`src/rtl/ex_mem_stage.sv`:
```
// ex_mem_stage: execute stage and EX/MEM pipeline register.
// Performs the ALU operation on the ID/EX operands, picks the write-back
// register, and registers the result with its MEM/WB control bits.
// Also raises a combinational load-use stall request to decode.
// Optional build macro: EX_FORWARD_EN adds EX-to-EX forwarding from EX/MEM.
module ex_mem_stage #(
  parameter int DW = 32,
  parameter int AW = 5
) (
  input  logic          clk,
  input  logic          reset,
  input  logic          idex_valid,
  input  logic [31:0]   idex_instr,
  input  logic [DW-1:0] idex_op1,
  input  logic [DW-1:0] idex_op2,
  input  logic [DW-1:0] idex_ext,
  input  logic          idex_alusrc,
  input  logic          idex_regdst,
  input  logic          idex_memread,
  input  logic          idex_memwrite,
  input  logic          idex_memtoreg,
  input  logic [AW-1:0] id_rs,
  input  logic [AW-1:0] id_rt,
  input  logic          stall_i,
  input  logic          flush_i,
  output logic          hazard_stall,
  output logic          exmem_valid,
  output logic [DW-1:0] exmem_alu,
  output logic [DW-1:0] exmem_wdata,
  output logic [AW-1:0] exmem_dest,
  output logic          exmem_memread,
  output logic          exmem_memwrite,
  output logic          exmem_memtoreg,
  output logic          exmem_regwrite,
  output logic          exmem_ovf
);

  localparam logic [5:0] OP_RTYPE = 6'b000000;
  localparam logic [5:0] OP_LW    = 6'b100011;
  localparam logic [5:0] OP_SW    = 6'b101011;
  localparam logic [5:0] FN_ADD   = 6'b100000;
  localparam logic [5:0] FN_SUB   = 6'b100010;
  localparam logic [5:0] FN_AND   = 6'b100100;
  localparam logic [5:0] FN_OR    = 6'b100101;
  localparam logic [5:0] FN_NOR   = 6'b100111;
  localparam logic [5:0] FN_SLT   = 6'b101010;

  // Two's-complement add overflow: operands agree in sign, result does not.
  // Subtraction passes the inverted B operand, which has the sign of -B.
  function automatic logic add_ovf(input logic signed [DW-1:0] a,
                                   input logic signed [DW-1:0] b,
                                   input logic signed [DW-1:0] r);
    return (a[DW-1] == b[DW-1]) && (r[DW-1] != a[DW-1]);
  endfunction

  logic [5:0]           opc_p0;
  logic [5:0]           fn_p0;
  logic [AW-1:0]        rs_p0;
  logic [AW-1:0]        rt_p0;
  logic [AW-1:0]        rd_p0;
  logic [AW-1:0]        dest_p0;
  logic signed [DW-1:0] a_p0;
  logic signed [DW-1:0] op2_p0;
  logic signed [DW-1:0] b_p0;
  logic signed [DW-1:0] res_p0;
  logic                 vld_p0;
  logic                 ovf_p0;
  logic                 known_p0;
  logic                 mem_ok_p0;
  logic                 rw_p0;
  logic                 mr_p0;
  logic                 mw_p0;
  logic                 m2r_p0;
  logic                 unused_shamt_p0;
`ifdef EX_FORWARD_EN
  logic                 fwd_ok_p0;
`endif

  assign opc_p0          = idex_instr[31:26];
  assign rs_p0           = AW'(idex_instr[25:21]);
  assign rt_p0           = AW'(idex_instr[20:16]);
  assign rd_p0           = AW'(idex_instr[15:11]);
  assign fn_p0           = idex_instr[5:0];
  assign unused_shamt_p0 = ^idex_instr[10:6];

  assign hazard_stall = idex_valid & idex_memread & (rt_p0 != '0) &
                        ((rt_p0 == id_rs) | (rt_p0 == id_rt));

  // EX stage: operand select, ALU, destination and control qualification
  always_comb begin
    vld_p0 = idex_valid;
    a_p0   = idex_op1;
    op2_p0 = idex_op2;
`ifdef EX_FORWARD_EN
    fwd_ok_p0 = exmem_valid & exmem_regwrite & ~exmem_memread & (exmem_dest != '0);
    if (fwd_ok_p0 && (exmem_dest == rs_p0)) a_p0 = exmem_alu;
    if (fwd_ok_p0 && (exmem_dest == rt_p0)) op2_p0 = exmem_alu;
`endif
    b_p0     = idex_alusrc ? $signed(idex_ext) : op2_p0;
    dest_p0  = idex_regdst ? rt_p0 : rd_p0;
    res_p0   = '0;
    ovf_p0   = 1'b0;
    known_p0 = 1'b0;
    case (opc_p0)
      OP_RTYPE: begin
        known_p0 = 1'b1;
        case (fn_p0)
          FN_ADD: begin
            res_p0 = a_p0 + b_p0;
            ovf_p0 = add_ovf(a_p0, b_p0, res_p0);
          end
          FN_SUB: begin
            res_p0 = a_p0 - b_p0;
            ovf_p0 = add_ovf(a_p0, ~b_p0, res_p0);
          end
          FN_AND:  res_p0 = a_p0 & b_p0;
          FN_OR:   res_p0 = a_p0 | b_p0;
          FN_NOR:  res_p0 = ~(a_p0 | b_p0);
          FN_SLT:  res_p0 = {{(DW-1){1'b0}}, (a_p0 < b_p0)};
          default: known_p0 = 1'b0;
        endcase
      end
      OP_LW, OP_SW: res_p0 = a_p0 + b_p0;
      default:      res_p0 = '0;
    endcase
    mem_ok_p0 = (opc_p0 == OP_RTYPE) || (opc_p0 == OP_LW) || (opc_p0 == OP_SW);
    mr_p0     = vld_p0 & idex_memread & mem_ok_p0;
    mw_p0     = vld_p0 & idex_memwrite & mem_ok_p0;
    m2r_p0    = vld_p0 & idex_memtoreg;
    rw_p0     = vld_p0 && (dest_p0 != '0) &&
                (((opc_p0 == OP_RTYPE) && known_p0) || (opc_p0 == OP_LW));
    ovf_p0    = ovf_p0 & vld_p0;
  end

  // EX/MEM boundary: reset > flush > stall > load
  always_ff @(posedge clk) begin
    if (reset || flush_i) begin
      exmem_valid    <= 1'b0;
      exmem_alu      <= '0;
      exmem_wdata    <= '0;
      exmem_dest     <= '0;
      exmem_memread  <= 1'b0;
      exmem_memwrite <= 1'b0;
      exmem_memtoreg <= 1'b0;
      exmem_regwrite <= 1'b0;
      exmem_ovf      <= 1'b0;
    end else if (!stall_i) begin
      exmem_valid    <= vld_p0;
      exmem_alu      <= res_p0;
      exmem_wdata    <= op2_p0;
      exmem_dest     <= dest_p0;
      exmem_memread  <= mr_p0;
      exmem_memwrite <= mw_p0;
      exmem_memtoreg <= m2r_p0;
      exmem_regwrite <= rw_p0;
      exmem_ovf      <= ovf_p0;
    end
  end

endmodule

```
`config.mk`:
```
export PLATFORM = asap7
export DESIGN_NAME = ex_mem_stage
export DESIGN_NICKNAME = d
export VERILOG_FILES = /design/src/rtl/ex_mem_stage.sv
export SDC_FILE = /design/constraint.sdc
export NUM_CORES = 1
export LEC_CHECK = 0
export BUFFER_PORTS_ARGS = -buffer_cell BUFx4_ASAP7_75t_R
export CAP_MARGIN = 15
export CORE_MARGIN = 1
export CORE_UTILIZATION = 34
export CORNER = TC
export DETAILED_ROUTE_END_ITERATION = 8
export PLACE_DENSITY_LB_ADDON = 0.25
export RECOVER_POWER = 100
export SETUP_SLACK_MARGIN = 10.0
export SYNTH_ARGS = -nofsm -noshare
export SYNTH_HDL_FRONTEND = slang
export SYNTH_SLANG_ARGS = --single-unit
export TNS_END_PERCENT = 100
```
`constraint.sdc`:
```
# times in ps, capacitances in fF
create_clock -name clk -period 540 [get_ports clk]
set_clock_uncertainty 15 [all_clocks]
set_input_delay 54 -clock clk [delete_from_list [all_inputs] [get_ports clk]]
set_output_delay 54 -clock clk [all_outputs]
set_load 2 [all_outputs]
```
## Word-level counts from Yosys, hierarchy flattened

Index checks and enable logic that the tools add are counted.

| cells by class | value |
|---|---|
| add/subtract/negate cells | 2 |
| magnitude comparators | 1 |
| equal/unequal tests | 14 |
| multiplexer cells | 8 |
| bitwise operators | 13 |
| reductions and logical operators | 14 |

Operators with widths:

| operator | number |
|---|---|
| $pmux 32 s6 | 1 |
| $not 32->32 | 2 |
| $pmux 32 s2 | 1 |
| $eq 6x6->1 const B | 8 |
| $add 32x32->32 | 1 |
| $and 32x32->32 | 1 |
| $lt 32x32->1 | 1 |
| $mux 32 | 1 |
| $or 32x32->32 | 1 |
| $sub 32x32->32 | 1 |
| $eq 5x5->1 | 2 |
| $reduce_bool 5->1 | 2 |
| $and 1x1->1 | 8 |
| $logic_not 6->1 | 1 |
| $reduce_or 6->1 | 1 |
| $logic_and 1x1->1 | 5 |
| $mux 5 | 1 |
| $logic_or 1x1->1 | 4 |
| $mux 1 | 3 |
| $eq 1x1->1 | 2 |
| $ne 1x1->1 | 2 |
| $pmux 1 s2 | 1 |
| $reduce_or 2->1 | 1 |
| $or 1x1->1 | 1 |

| storage, ports and cells | value |
|---|---|
| register bits after elaboration | 75 |
| bits of input ports | 148 |
| output and inout port bits | 76 |

## Longest topological paths before layout

| depth | value |
|---|---|
| depth after elaboration | 7 |
| gate-level depth with buffers | 17 |
| mapped depth without buffers | 15 |

## Worst setup path after synthesis

Ideal clock, no wire load.

| path | value |
|---|---|
| path type | input-to-reg |
| start point | input idex_alusrc |
| end point | register exmem_alu[28] |
| arrival | 490.1 ps |
| required time | 518.6 ps |
| slack | 28.5 ps |
| stages on the path | 15 |
| path buffers | 1 |
| path through | BUFx6f -> AND2x2 -> AO21x1 -> AND2x2 -> FAx1 -> INVx1 -> MAJx2 -> OR4x1 -> AOI211x1 -> AOI221x1 -> OAI21x1 -> AO21x1 -> XNOR2x2 -> AO32x1 -> AO221x1 |

| between the ends | value |
|---|---|
| cells in the longest elaborated chain, start to end | 5 |

Ends and longest elaborated chain:

| what | RTL line | source |
|---|---|---|
| start: declaration | 17 | `input logic idex_alusrc,` |
| $mux 32 * | 99 | `b_p0 = idex_alusrc ? $signed(idex_ext) : op2_p0;` |
| branches (longest 3 deep; another with $sub 32x32->32) | n/a |  |
| $pmux 32 s2 * | 104 | `case (opc_p0)` |
| end signal: assignment | 149 | `exmem_alu <= res_p0;` |
| end: declaration | 28 | `output logic [DW-1:0] exmem_alu,` |

Mark *: on every way between the ends.
A chain may end at the register's enable or synchronous reset.

## Worst setup path after layout

| path | value |
|---|---|
| start point | input idex_alusrc |
| end point | register exmem_alu[26] |

The elaborated chain is that of the path after synthesis.

==> results.cfg <==
[synth]
synth_area_um2 = 138
synth_seq_area_share_pct = 15.8
syn_inst = 1198
async_reset_ff_share_pct = 0
postSynthAreaPerCell_um2 = 0.115
synthFlopType = DFFHQNx1
ys_ff_latch = 75
yosys_warnings = 1
ys_types = 42
syn_nets = 1348

[clocking]
ctsResizeCount = 0
cts.sinks = 75
cts-root-buf = BUFx4
clkSlewWorstSetupHoldPaths_ps = 28
cts_buffers = 9
holdBufCountCts = 0
post-cts-setup-buffers = 0
cts_tree = done
clock_path_buffers = 2
cts.htree.levels = 3
clk-insertion-delay-late_ps = 67

[floorplan]
ios = 224
die_area_um2 = 491
die_h_um = 22.2
rows = 74
die_x_um = 22.2
coreArea_um2 = 401
initial_core_util_pct = 34.4

[timing]
hold_viol = 0
rsz0062_at_grt = no
setup_viol = 0
holdWs_ps = 12.3
maxSlewViolCount = 86
min_period_ps = 495
tightestPinTransition_ps = 335
fmax_mhz = 2020
finalCritPeriodShare_pct = 91.6
maxSlewHeadroom_pct = -4.62

[setup_path]
critical_path_class = input pin to register
required_ps = 589
worstReg2RegStart = exmem_alu[28]$_SDFFE_PP0N_
cp.arrival_ps = 544
reg2regPathDepth = 4
cp_max_fo = 15
cp-start-kind = input pin
rr_endpoint = exmem_alu[28]$_SDFFE_PP0N_
r2r_setup_slack_ps = 367
endpoint_kind = register

[routing]
drc_errors = 0
drtPass1Iterations = 5
via_per_inst = 7.77
wl_um = 4220
dr.first_iter.drc_count = 265
via_count = 12500
wire_per_inst_um = 2.63
ant_nets = 0

[pwr]
power.density_mw_per_mm2 = 4110
peakVddDrop_mv = 2.07
total_power_uw = 699
p_leak_uw = 0.152

[worst_hold_path]
hp-start = flush_i
hold_path_end = exmem_alu[19]$_SDFFE_PP0N_
hp-class = input pin to register
min_path_cells = 3

[global_routing]
grt_pass1_vias = 11100
grt-ovfl-total = 0
grt_max_degree = 86
track_usage_pct = 10.2
grt_pass1_wl_um = 6230

[placement]
gp_congestion = 0.585
dp_hpwl_um = 3410
io_buffer_count = 213
placed_area_um2 = 168
placed_cells = 1590

[finish]
final_area_um2 = 170
final_layout_size_suffix_gt1_share_pct = 57.0
mostFrequentLayoutCells = 222 x BUFx4, 149 x INVx1, 125 x AND2x2, 108 x XNOR2x2, 86 x AO21x1
area_growth_pct = 23.1
final_nets = 1603
stdcell_count = 1605
final_common_cell = BUFx4
num_antenna_cells = 0

[run]
drv_cap = 0

[run_status]
violations = max-slew violations
status = finished, violations left
[final cells by class]
cell class	count	area [um^2]
Timing Repair Buffer	311	30.5
Inverter	152	6.71
Fill cell	2169	231
Sequential cell	75	21.9
Clock buffer	12	2.00
Clock inverter	3	0.277
Multi-Input combinational cell	904	104
Tap cell	148	4.32
[kinds of logic (layout without fill, tap and decap cells)]
family,count (synthesis),after routing,synth area share (%)
AO/OA/AOI/OAI,380,380,32.7
AND/OR/NAND/NOR,322,322,21.1
buffers and inverters,219,478,8.56
XOR/XNOR,116,116,13.5
adder cells (fa/ha/maj),86,86,8.28
flip-flops,75,75,15.8
[sequential cells by signal, summed over array words and instances, names as in the netlist]
| register | cells |
|---|---|
| exmem_ovf | 1 |
| exmem_regwrite | 1 |
| exmem_memwrite | 1 |
| exmem_wdata | 32 |
| exmem_dest | 5 |
| exmem_memtoreg | 1 |
| exmem_valid | 1 |
| exmem_alu | 32 |
| exmem_memread | 1 |
[through the flow]
stage / worst slack [ps] / TNS (ps) / utilization (%)
global route: 38.3 / 0 / 42.4
finish: 45.3 / 0 / 42.4
CTS: 68.1 / 0 / 42.4
floorplan: 28.5 / 0 / -
global placement: -7.44 / -29.0 / 41.9
detailed placement: -9.54 / -43.3 / 41.9
[layer usage]
layer	track usage [%]	vias up	wire length, um
M7	0	-	0
M6	0	0	0
M5	2.41	2	117
M4	3.62	104	480
M3	18.2	770	1780
M2	26.0	6794	1840
M1	-	4804	-
[where the power goes]
group / leakage, uW / switching, uW / internal, uW
sequential: 0.0167 / 1.96 / 170
combinational: 0.132 / 172 / 209
clock: 0.00315 / 68.4 / 77.5
[how the worst max path moves through the flow]
stage	startpoint	end	slack, ps	cells after the start
after global routing	idex_alusrc	exmem_alu[28]$_SDFFE_PP0N_	38	14
after detailed placement	idex_alusrc	exmem_alu[28]$_SDFFE_PP0N_	-10	15
after CTS	idex_alusrc	exmem_alu[31]$_SDFFE_PP0N_	68	15
after floorplan	idex_alusrc	exmem_alu[28]$_SDFFE_PP0N_	28	15
after global placement	idex_alusrc	exmem_alu[28]$_SDFFE_PP0N_	-7	15
final	idex_alusrc	exmem_alu[26]$_SDFFE_PP0N_	45	15
[synthesized netlist by cell type, types with 3 or more instances]
library cell / instances / area, um^2
AO22x1: 4 / 0.525
AO32x1: 61 / 7.12
BUFx3: 4 / 0.350
AND4x1: 22 / 2.25
XNOR2x2: 108 / 17.3
AO21x1: 86 / 7.52
AOI221x1: 4 / 0.816
OA211x2: 82 / 9.56
AOI21x1: 18 / 2.10
OR3x1: 14 / 1.22
OR5x1: 4 / 0.467
OR4x1: 14 / 1.43
AND3x1: 28 / 2.45
BUFx2: 60 / 4.37
MAJx2: 84 / 11.0
AO31x2: 11 / 2.57
INVx1: 150 / 6.56
DFFHQNx1: 75 / 21.9
XNOR2x1: 5 / 0.875
AND5x1: 4 / 0.467
OA21x2: 33 / 3.37
XOR2x2: 3 / 0.481
AO221x1: 38 / 5.54
OAI21x1: 27 / 3.15
NOR2x1: 18 / 1.57
OR2x2: 49 / 4.29
AND2x2: 125 / 10.9
AOI211x1: 8 / 1.40
NAND2x1: 41 / 3.59
[worst max-delay path, cell delays in order]
cell and delay (ps):
BUFx4 35, BUFx2 45, AND2x2 34, AO21x1 29, BUFx2 32, MAJx2 33
OR4x1 47, BUFx2 26, AOI211x1 16, OR3x1 35, AO31x2 33, XNOR2x2 36
AO32x1 32, AO21x1 20, AO22x1 27
Note: power is estimated with default switching activity, not from simulation.
